==> config.mk <==
export PLATFORM = ihp-sg13g2
export DESIGN_NAME = pipe_stage_reg
export DESIGN_NICKNAME = d
export VERILOG_FILES = /design/src/rtl/pipe_pkg.sv /design/src/rtl/pipe_stage_reg.sv
export SDC_FILE = /design/constraint.sdc
export NUM_CORES = 1
export LEC_CHECK = 0
export BUFFER_PORTS_ARGS = -buffer_cell sg13g2_buf_4
export CAP_MARGIN = 20
export CORE_MARGIN = 17
export CORE_UTILIZATION = 40
export DETAILED_ROUTE_END_ITERATION = 12
export GPL_ROUTABILITY_DRIVEN = 0
export PLACE_DENSITY = 0.67
export REMOVE_ABC_BUFFERS = 1
export SYNTH_ARGS = -nofsm -noshare
export SYNTH_HDL_FRONTEND = slang
export SYNTH_SLANG_ARGS = --single-unit
export TNS_END_PERCENT = 5
==> constraint.sdc <==
create_clock -name clk -period 1.7 [get_ports clk]
set_clock_uncertainty 0.05 [all_clocks]
set_input_delay 0.085 -clock clk [delete_from_list [all_inputs] [get_ports clk]]
set_output_delay 0.085 -clock clk [all_outputs]
set_load 0.02 [all_outputs]
==> src/rtl/pipe_pkg.sv <==
// Shared pipeline definitions: occupancy encoding, per-stage field widths
// and ID/EX control-field bit offsets.
`default_nettype none

package pipe_pkg;

  typedef enum logic [1:0] {
    EMPTY = 2'd0,
    ONE   = 2'd1,
    TWO   = 2'd2
  } occ_state_t;

  // Stage field widths
  localparam int IF_ID_CTRL_W  = 1;    // predicted-taken
  localparam int IF_ID_DATA_W  = 64;   // pc, instruction
  localparam int ID_EX_CTRL_W  = 20;
  localparam int ID_EX_DATA_W  = 133;  // pc, rs1, rs2, imm, rd
  localparam int EX_MEM_CTRL_W = 10;   // reg_write_en, mem_write, mem_read, wb_sel
  localparam int EX_MEM_DATA_W = 101;  // alu result, rs2, pc, rd
  localparam int MEM_WB_CTRL_W = 3;    // reg_write_en, wb_sel
  localparam int MEM_WB_DATA_W = 101;  // alu result, load data, pc, rd

  // ID/EX control-field layout, LSB first
  localparam int CTRL_REG_WRITE_EN_LSB = 0;
  localparam int CTRL_REG_WRITE_EN_W   = 1;
  localparam int CTRL_ALU_SEL_LSB      = 1;
  localparam int CTRL_ALU_SEL_W        = 2;
  localparam int CTRL_ALUOP_LSB        = 3;
  localparam int CTRL_ALUOP_W          = 5;
  localparam int CTRL_MEM_WRITE_LSB    = 8;
  localparam int CTRL_MEM_WRITE_W      = 3;
  localparam int CTRL_BRANCH_JUMP_LSB  = 11;
  localparam int CTRL_BRANCH_JUMP_W    = 3;
  localparam int CTRL_MEM_READ_LSB     = 14;
  localparam int CTRL_MEM_READ_W       = 4;
  localparam int CTRL_WB_SEL_LSB       = 18;
  localparam int CTRL_WB_SEL_W         = 2;

endpackage

`default_nettype wire

==> src/rtl/pipe_stage_reg.sv <==
// Elastic pipeline-stage register with valid/ready handshake, flush and
// NOP-zeroed control field; SKID=1 adds a skid entry so in_ready is a flop.
`default_nettype none

module pipe_stage_reg
  import pipe_pkg::*;
#(
  parameter int CTRL_W = 20,
  parameter int DATA_W = 133,
  parameter int SKID   = 1
) (
  input  logic              clk,
  input  logic              rst,
  input  logic              flush,
  input  logic              in_valid,
  output logic              in_ready,
  input  logic [CTRL_W-1:0] in_ctrl,
  input  logic [DATA_W-1:0] in_data,
  output logic              out_valid,
  input  logic              out_ready,
  output logic [CTRL_W-1:0] out_ctrl,
  output logic [DATA_W-1:0] out_data,
  output logic [1:0]        occupancy
);

  occ_state_t        state;
  logic [CTRL_W-1:0] main_ctrl;
  logic [DATA_W-1:0] main_data;
  logic              in_fire;
  logic              out_fire;

  assign out_valid = (state != EMPTY);
  assign out_ctrl  = out_valid ? main_ctrl : '0;
  assign out_data  = main_data;
  assign occupancy = state;
  assign in_fire   = in_valid & in_ready;
  assign out_fire  = out_valid & out_ready;

  generate
    if (SKID != 0) begin : g_skid
      logic [CTRL_W-1:0] skid_ctrl;
      logic [DATA_W-1:0] skid_data;
      logic              ready_q;

      // in_ready is registered as (next state != TWO), cutting the stall path
      assign in_ready = ready_q;

      always_ff @(posedge clk) begin
        if (rst) begin
          state     <= EMPTY;
          main_ctrl <= '0;
          main_data <= '0;
          skid_ctrl <= '0;
          skid_data <= '0;
          ready_q   <= 1'b1;
        end else if (flush) begin
          state     <= EMPTY;
          main_ctrl <= '0;
          ready_q   <= 1'b1;
        end else begin
          case (state)
            EMPTY: begin
              if (in_fire) begin
                state     <= ONE;
                main_ctrl <= in_ctrl;
                main_data <= in_data;
              end
            end
            ONE: begin
              if (in_fire && out_fire) begin
                main_ctrl <= in_ctrl;
                main_data <= in_data;
              end else if (in_fire) begin
                state     <= TWO;
                skid_ctrl <= in_ctrl;
                skid_data <= in_data;
                ready_q   <= 1'b0;
              end else if (out_fire) begin
                state     <= EMPTY;
                main_ctrl <= '0;
              end
            end
            TWO: begin
              if (out_fire) begin
                state     <= ONE;
                main_ctrl <= skid_ctrl;
                main_data <= skid_data;
                ready_q   <= 1'b1;
              end
            end
            default: begin
              state     <= EMPTY;
              main_ctrl <= '0;
              ready_q   <= 1'b1;
            end
          endcase
        end
      end
    end else begin : g_single
      assign in_ready = ~out_valid | out_ready;

      always_ff @(posedge clk) begin
        if (rst) begin
          state     <= EMPTY;
          main_ctrl <= '0;
          main_data <= '0;
        end else if (flush) begin
          state     <= EMPTY;
          main_ctrl <= '0;
        end else if (in_fire) begin
          state     <= ONE;
          main_ctrl <= in_ctrl;
          main_data <= in_data;
        end else if (out_fire) begin
          state     <= EMPTY;
          main_ctrl <= '0;
        end
      end
    end
  endgenerate

endmodule

`default_nettype wire

==> flow_summary.json, run 1 <==
{
  "cpMostUsedCell": "buf_1",
  "synth_area_mm2": 0.02761,
  "max_freq_mhz": 651.1,
  "diodes": 0,
  "holdCritPathClass": "in -> reg",
  "synth_compound_area_frac": 0.1372,
  "antenna_found_initial": 0,
  "rows": 69,
  "ys.flop_type": "dfrbpq_1",
  "power.switching_w": 0.003091,
  "ios": 315,
  "min_period_ps": 1536,
  "numPortBuffers": 314,
  "startpoint_type": "register",
  "drive_gt1_frac": 0.1603,
  "seq_area_mm2": 0.01514,
  "worstPathArrival_ps": 1640,
  "period_share": 0.9034,
  "num_tap_cells": 0,
  "power.density_mw_per_mm2": 453.0,
  "synth-simple-area-share": 0.1463,
  "end_kind": "register",
  "most-common-layout-cells": "buf_4, nand2_1, dfrbpq_1, tiehi, buf_1",
  "p_int_w": 0.01489,
  "yosys_warnings": 1,
  "yosysUniqueCellTypes": 24,
  "path_delay_family": "buffers and inverters",
  "multiInputGateArea_mm2": 0.01028,
  "root_buffer": "buf_8",
  "synth_mux_area_frac": 0.08806,
  "instances_no_fill": 2545,
  "crit_slowest_cell": "dfrbpq_1",
  "final_nets": 2703,
  "worst_pin_slew_ps": 492.4,
  "synthToLayoutAreaGrowth_pct": 43.79,
  "grt_overflow": 0,
  "ys_seq_area_frac": 0.5482,
  "worst_slack_ps": 164.2,
  "num-fill-cells": 3520,
  "avgSynthCellArea_um2": 17.04,
  "grt_use_total": 0.09477,
  "crit_path_max_incr_delay_ps": 230,
  "clk_pin_slew_ps": 30,
  "cts_made_buffers": 48,
  "ys_ff_latch": 309,
  "setup_viol": 0,
  "dieArea_mm2": 0.08805,
  "dp_hpwl_um": 50550,
  "synthCells": 1620,
  "combPwrFrac": 0.094,
  "worst-path-buf-inv": 3,
  "avgViaCountPerCell": 5.353,
  "seqPwrFrac": 0.573,
  "die_w_um": 296.7,
  "place_ws_ps": 90.53,
  "die_h_um": 296.7,
  "cts_tree": "done",
  "maxCapViolCount": 0,
  "drv_slew": 0,
  "p_sw_frac": 0.1718,
  "clk_latency_ps": 310,
  "cts_buffer_depth": 3,
  "hold_viol": 0,
  "synth-xor-area-share": 0.0005257,
  "drcViolationCount": 0,
  "synth_comb_area_leader": "simple AND/OR/NAND/NOR gates",
  "crit_type": "reg -> reg",
  "grt_pass1_vias": 14594,
  "cts_htree_levels": 3,
  "cp.required_ps": 1800,
  "drv_fanout": 0,
  "cts_sinks": 309,
  "wl_per_cell_um": 25.46,
  "layout_commonest_cell": "buf_4",
  "grt_pass1_wl_um": 100700,
  "vias": 13623,
  "first_pass_iters": 5,
  "crit_chain": "nand3b_1 -> o21ai_1 -> buf_2 -> nand2b_2 -> buf_1 -> buf_1 -> a221oi_1",
  "wl_um": 64780,
  "start_util": 0.4039,
  "p_clk_frac": 0.333,
  "relSlewSlack": 0.8036,
  "peakVddDrop_uv": 24470,
  "coreArea_mm2": 0.06836,
  "leakage_nw": 2096,
  "drtIter0Drc": 687,
  "critPathMaxFanout": 7,
  "dp_cells": 2341,
  "finalPower_w": 0.01799,
  "detail-route-antenna-nets": 0,
  "grt_max_degree": 9,
  "status": "finished, final reports clean"
}
-- state kept, by name (all words and copies together), names as in the netlist --
name / count
occupancy: 2
in_ready: 1
g_skid.skid_ctrl: 20
out_data: 133
g_skid.skid_data: 133
main_ctrl: 20
-- cells by family (layout without fill, tap and decap cells) --
kind of cell	after synthesis	in the layout
buffers and inverters	305	922
other	1	309
DFF	309	309
AOI/OAI and AO/OA	334	334
xor gates and xnor gates	1	1
muxes	134	134
and+or+nand+nor	536	536
-- cell type report --
cell class                      instances  share of cell area
Tie cell                              309             0.05648
Sequential cell                       309              0.3813
Multi-Input combinational cell       1005              0.2590
Clock buffer                           50             0.05164
Timing Repair Buffer                  716              0.2302
Inverter                              156             0.02139
-- worst register-to-register path: stages (launching register included) --
cell and delay [ps]:
dfrbpq_1 230, nand3b_1 190, o21ai_1 180, buf_2 130
nand2b_2 80, buf_1 170, buf_1 170, a221oi_1 200
-- per-layer routing --
metal | global-route usage | share of wire | vias up | wire length, um
Metal5 | 0 | 0 | - | 0
Metal4 | 0.0002909 | 0.013 | 0 | 825
Metal3 | 0.1542 | 0.45 | 155 | 29180
Metal2 | 0.2324 | 0.54 | 6206 | 34780
Metal1 | - | - | 7262 | -
-- per-stage QoR --
stage	hold WS, ps	cell area [um2]	setup TNS, ps	utilization
6_report	35.98	39700	0	0.5808
3_3_place_gp	210.4	35140	0	0.5140
3_5_place_dp	213.3	35140	0	0.5140
2_1_floorplan	87.72	28500	-1275370	-
4_1_cts	8.815	39680	0	0.5806
5_1_grt	19.31	39700	-3.778	0.5808
-- timing repair --
action                                  in CTS  in global routing
hold endpoints to repair                   173                  0
hold buffers                               153                  0
resized for setup                            0                  3
setup buffers                                0                  1
endpoints found under the setup margin       0                 28
-- power by group through the flow --
stage	clock network (W)	registers (W)	logic [W]
6_report	0.00599	0.0103	0.00169
5_1_grt	0.00633	0.0103	0.00184
4_1_cts	0.00605	0.0103	0.00168
3_5_place_dp	0	0.0104	0.00145
3_3_place_gp	0	0.0104	0.00144
2_1_floorplan	0	0.0105	0.000508
-- cell usage after synthesis (2+ instances only) --
library cell	n	area share
nor2b_1	21	0.0069
nand3b_1	2	0.00092
a221oi_1	133	0.070
dfrbpq_1	309	0.55
a21oi_1	156	0.051
buf_8	9	0.0077
nor3_1	2	0.00066
nand2_1	309	0.081
mux2_1	134	0.088
nand2b_1	2	0.00066
buf_2	47	0.015
o21ai_1	25	0.0082
buf_1	89	0.023
a22oi_1	20	0.0079
inv_1	156	0.031
nand3_1	40	0.013
buf_4	4	0.0021
nor2_1	156	0.041
-- path summary, 6_finish.rpt --
check,from,to,slack [ps],depth (start not counted)
worst max-delay path,in_ready,out_data[55],160,7
worst min-delay path,out_ready,occupancy[0],40,4
worst min register to register,g_skid.skid_data[94],g_skid.skid_data[94],250,2
worst max register to register,in_ready,out_data[55],160,7
Note: power is estimated with default switching activity, not from simulation.
==> run 2, diff against run 1 <==
--- a/config.mk
+++ b/config.mk
@@ -9,6 +9,7 @@
 export CAP_MARGIN = 20
 export CORE_MARGIN = 17
 export CORE_UTILIZATION = 40
+export CTS_BUF_LIST = sg13g2_buf_8
 export DETAILED_ROUTE_END_ITERATION = 12
 export GPL_ROUTABILITY_DRIVEN = 0
 export PLACE_DENSITY = 0.67
==> run 2 against run 1 <==
Against the previous run:
- critical endpoint unchanged
- routed wire length down 1.2%
- worst hold slack better by 22 ps
- largest cell class unchanged
- non-clock buffer count unchanged
==> flow_summary.json, run 2 (same netlist as run 1, synthesis figures left out) <==
{
  "die_h_um": 296.7,
  "maxCapViolCount": 0,
  "drv_slew": 0,
  "rows": 69,
  "holdCritPathClass": "in -> reg",
  "reg2reg_from": "in_ready",
  "crit_path_max_incr_delay_ps": 240,
  "die_w_um": 296.7,
  "hold_depth": 4,
  "cp.depth": 7,
  "synthToLayoutAreaGrowth_pct": 40.59,
  "critPathMaxFanout": 7,
  "cts_sinks": 309,
  "cts_made_buffers": 48,
  "seq_area_mm2": 0.01514,
  "worst_pin_slew_ps": 481.5,
  "dieArea_mm2": 0.08805,
  "hold_viol": 0,
  "max_freq_mhz": 648.0,
  "worstPathArrival_ps": 1630,
  "clk_latency_ps": 290,
  "root_buffer": "buf_8",
  "setup_viol": 0,
  "stdcell_area_mm2": 0.03882,
  "grt_overflow": 0,
  "path_delay_family": "buffers and inverters",
  "cpMostUsedCell": "buf_1",
  "clk_pin_slew_ps": 30,
  "startpoint_type": "register",
  "worst-path-buf-inv": 3,
  "vias": 13534,
  "numPortBuffers": 314,
  "placed_area_mm2": 0.03514,
  "start_util": 0.4039,
  "num_tap_cells": 0,
  "min_period_ps": 1543,
  "final_nets": 2703,
  "cp-startpoint": "in_ready",
  "grt_use_total": 0.09363,
  "peakVddDrop_uv": 24390,
  "cts_buffer_depth": 3,
  "cp.required_ps": 1780,
  "layout_commonest_cell": "buf_4",
  "most-common-layout-cells": "buf_4, nand2_1, dfrbpq_1, tiehi, buf_1",
  "crit_type": "reg -> reg",
  "grt_pass1_vias": 14566,
  "grt_pass1_wl_um": 99670,
  "coreArea_mm2": 0.06836,
  "crit_slowest_cell": "dfrbpq_1",
  "drive_gt1_frac": 0.1599,
  "cts_tree": "done",
  "ios": 315,
  "dp_cells": 2341,
  "drtIter0Drc": 657,
  "antenna_found_initial": 0,
  "wl_um": 63980,
  "multiInputGateArea_mm2": 0.01028,
  "relSlewSlack": 0.8080,
  "detail-route-antenna-nets": 0,
  "holdCritStartpoint": "out_ready",
  "leakage_nw": 2118,
  "ff2ff_path_depth": 7,
  "dp_hpwl_um": 50550,
  "diodes": 0,
  "status": "finished, final reports clean",
  "end_kind": "register",
  "wl_per_cell_um": 25.13,
  "period_share": 0.9077,
  "avgViaCountPerCell": 5.316,
  "crit_chain": "nand3b_1 -> o21ai_1 -> buf_2 -> nand2b_2 -> buf_1 -> buf_1 -> a221oi_1",
  "grt_max_degree": 9,
  "drv_fanout": 0,
  "power.density_mw_per_mm2": 410.0,
  "first_pass_iters": 4,
  "cts_htree_levels": 3,
  "drcViolationCount": 0,
  "num-fill-cells": 3613,
  "instances_no_fill": 2546
}
run 2: metrics by stage:
step | hold WS, ps | total power, W | utilization | worst slack (ps) | TNS (ps)
global route | 42.96 | 0.01643 | 0.5679 | -9.573 | -12.31
global placement | 210.4 | 0.01182 | 0.5140 | 168.0 | 0
detailed placement | 213.3 | 0.01184 | 0.5140 | 90.53 | 0
CTS | 32.69 | 0.01598 | 0.5677 | 82.61 | 0
finish | 57.79 | 0.01592 | 0.5679 | 156.8 | 0
floorplan | 87.72 | 0.01098 | - | -5043 | -1275370
run 2: timing repair:
action,CTS,global route
gates resized for setup,0,2
setup buffers,0,1
hold endpoints to repair,173,0
setup endpoints to repair,0,22
hold buffers,153,0
run 2: worst reg2reg max path: stages, from the launching register on:
cell,delay [ps]
dfrbpq_1,240
nand3b_1,190
o21ai_1,180
buf_2,130
nand2b_2,70
buf_1,170
buf_1,170
a221oi_1,200
run 2: report_power, final:
part | internal (W) | switching [W]
Combinational | 0.000862 | 0.000828
Clock | 0.00213 | 0.00181
Sequential | 0.0102 | 0.000108
Total | 0.0132 | 0.00275
run 2: final cells by class:
cell class	instances	area share
flip-flops and latches	309	0.3899
clock buffers	49	0.02977
repair buffers	716	0.2354
inverters	156	0.02187
clock inverters	2	0.0003272
multi-input cells	1005	0.2649
tie cells	309	0.05777
run 2: final timing paths:
check,end,slack (ps)
min reg2reg,g_skid.skid_data[6],250
min,occupancy[0],60
max reg2reg,out_data[55],160
max,out_data[55],160
run 2: layer usage:
metal	up-vias	wire length, um	global-route usage
Metal1	7256	-	-
Metal2	6128	33970	0.2270
Metal3	150	29150	0.1545
Metal4	0	858	0.0002909
Metal5	-	0	0
==> run 3, diff against run 2 <==
--- a/config.mk
+++ b/config.mk
@@ -5,14 +5,15 @@
 export SDC_FILE = /design/constraint.sdc
 export NUM_CORES = 1
 export LEC_CHECK = 0
+export ABC_AREA = 1
 export BUFFER_PORTS_ARGS = -buffer_cell sg13g2_buf_4
 export CAP_MARGIN = 20
 export CORE_MARGIN = 17
-export CORE_UTILIZATION = 40
+export CORE_UTILIZATION = 35
 export CTS_BUF_LIST = sg13g2_buf_8
 export DETAILED_ROUTE_END_ITERATION = 12
 export GPL_ROUTABILITY_DRIVEN = 0
-export PLACE_DENSITY = 0.67
+export PLACE_DENSITY = 0.6
 export REMOVE_ABC_BUFFERS = 1
 export SYNTH_ARGS = -nofsm -noshare
 export SYNTH_HDL_FRONTEND = slang
==> run 3 against run 2 <==
Against the previous run:
- routed wire length grew 1.2%
- global-route usage decreased by 1.2 points
- power grew 3.1%
- clock power rose by 1%
- largest power group unchanged
==> flow_summary.json, run 3 <==
{
  "first_pass_iters": 4,
  "netlist.area_leader.share": 0.5223,
  "grt_pass1_wl_um": 101000,
  "avgSynthCellArea_um2": 15.46,
  "crit_type": "reg -> out",
  "detail-route-antenna-nets": 0,
  "layout_commonest_cell": "buf_4",
  "cts_resized": 0,
  "rows": 75,
  "worstPathArrival_ps": 1340,
  "max_freq_mhz": 676.7,
  "cts_buffer_depth": 3,
  "grt_max_degree": 9,
  "synth_common_cells": "dfrbpq_1, a21oi_1, o21ai_1",
  "critPathMaxFanout": 8,
  "yosys_warnings": 1,
  "cts_tree": "done",
  "most-common-layout-cells": "buf_4, dfrbpq_1, tiehi, a21oi_1, buf_1",
  "clk_pin_slew_ps": 40,
  "synthCells": 1875,
  "die_w_um": 321.8,
  "startpoint_type": "register",
  "synth.most_common_cell": "dfrbpq_1",
  "setup-tns-final_ps": 0,
  "synthToLayoutAreaGrowth_pct": 37.92,
  "drcViolationCount": 0,
  "root_buffer": "buf_8",
  "drive_gt1_frac": 0.1725,
  "diodes": 0,
  "hold_slack_ps": 105.4,
  "yosysUniqueCellTypes": 20,
  "leakage_nw": 2857,
  "maxCapViolCount": 0,
  "ys_ff_latch": 309,
  "avgViaCountPerCell": 5.038,
  "status": "finished, final reports clean",
  "peakVddDrop_uv": 13580,
  "hold_viol": 0,
  "relSlewSlack": 0.8082,
  "dp_cells": 2618,
  "cts_htree_levels": 3,
  "multiInputGateArea_mm2": 0.01116,
  "cts_made_buffers": 48,
  "grt_use_total": 0.08193,
  "rsz0062_at_grt": "no",
  "end_kind": "primary output",
  "power.density_mw_per_mm2": 410.4,
  "fin_util": 0.4912,
  "antenna_found_initial": 0,
  "drv_slew": 0,
  "numPortBuffers": 314,
  "place_ws_ps": 253.4,
  "seq_area_mm2": 0.01514,
  "dp_hpwl_um": 51310,
  "num_tap_cells": 0,
  "period_share": 0.8692,
  "ios": 315,
  "coreArea_mm2": 0.08138,
  "drtIter0Drc": 484,
  "grt_overflow": 0,
  "instances_no_fill": 2824,
  "grt_pass1_vias": 15201,
  "worst_pin_slew_ps": 481.0,
  "die_h_um": 321.8,
  "min_period_ps": 1478,
  "cts_sinks": 309,
  "ys.flop_type": "dfrbpq_1",
  "cp.required_ps": 1560,
  "holdCritPathClass": "in -> reg",
  "wl_per_cell_um": 22.93,
  "drv_fanout": 0,
  "setup_viol": 0,
  "vias": 14226,
  "synth_area_mm2": 0.02898,
  "clk_latency_ps": 310,
  "yosysTopAreaCell": "dfrbpq_1",
  "start_util": 0.3562,
  "ys_seq_area_frac": 0.5223,
  "wl_um": 64740,
  "num-fill-cells": 4764,
  "worst_slack_ps": 222.3,
  "yosys-top-cells-area": "dfrbpq_1, a21oi_1, o21ai_1",
  "final_nets": 2981,
  "dieArea_mm2": 0.1035
}
[run 3: cell types whose count changed after synthesis, sizes merged, moves of 20 or more]
cell	before	now
o21ai	25	193
nand2	309	144
nor2b	21	173
mux2	134	0
a21oi	156	289
a221oi	133	0
nand2b	3	133
nand3	40	135
nor2	156	182
a22oi	20	0
[run 3: metal layers]
| layer | vias to the layer above | routed length, um | track usage |
|---|---|---|---|
| Metal5 | - | 52 | 0 |
| Metal3 | 122 | 31030 | 0.1438 |
| Metal2 | 6217 | 33160 | 0.1875 |
| Metal1 | 7885 | - | - |
| Metal4 | 2 | 504 | 0 |
[run 3: what timing repair did]
action / 4_1_cts / 5_1_grt
hold buffers: 155 / 0
setup buffers: 0 / 0
endpoints found under the hold margin: 186 / 0
[run 3: cells by family after synthesis]
group | after synthesis | synth area share
AO/OA/AOI/OAI | 482 | 0.1509
buffers and inverters | 314 | 0.09227
flip-flops | 309 | 0.5223
other | 1 | 0.0002504
AND/OR/NAND/NOR | 769 | 0.2343
[run 3: final cells by class]
type                            count  area share
Sequential cell                   309      0.3787
Multi-Input combinational cell   1251      0.2793
Timing Repair Buffer              743      0.2347
Tie cell                          309     0.05610
Clock buffer                       49     0.02891
Inverter                          161     0.02197
Clock inverter                      2   0.0003177
[run 3: power by group]
group / internal (W) / switching, W
combinational: 0.00113 / 0.000951
clock: 0.00213 / 0.00185
sequential: 0.0102 / 0.000106
total: 0.0135 / 0.00291
[run 3: final timing paths]
kind	from	end	slack [ps]	depth (start not counted)
worst max-delay path	occupancy[0]	out_ctrl[13]	220	6
worst min-delay path	rst	g_skid.skid_data[36]	110	5
worst max register to register	occupancy[0]	out_data[56]	230	11
worst min register to register	g_skid.skid_data[27]	g_skid.skid_data[27]	240	2
[run 3: stage by stage]
stage          instance area (um2)  power (W)
2_1_floorplan                29420    0.01164
4_1_cts                      39970    0.01653
6_report                     39970    0.01641
3_5_place_dp                 36270    0.01229
5_1_grt                      39970    0.01701
3_3_place_gp                 36270    0.01228
[run 3: critical path, stage by stage, from the launching register on]
cell	delay [ps]
dfrbpq_1	230
nor2_2	70
buf_1	170
buf_1	190
buf_1	190
nor2b_1	80
buf_4	100
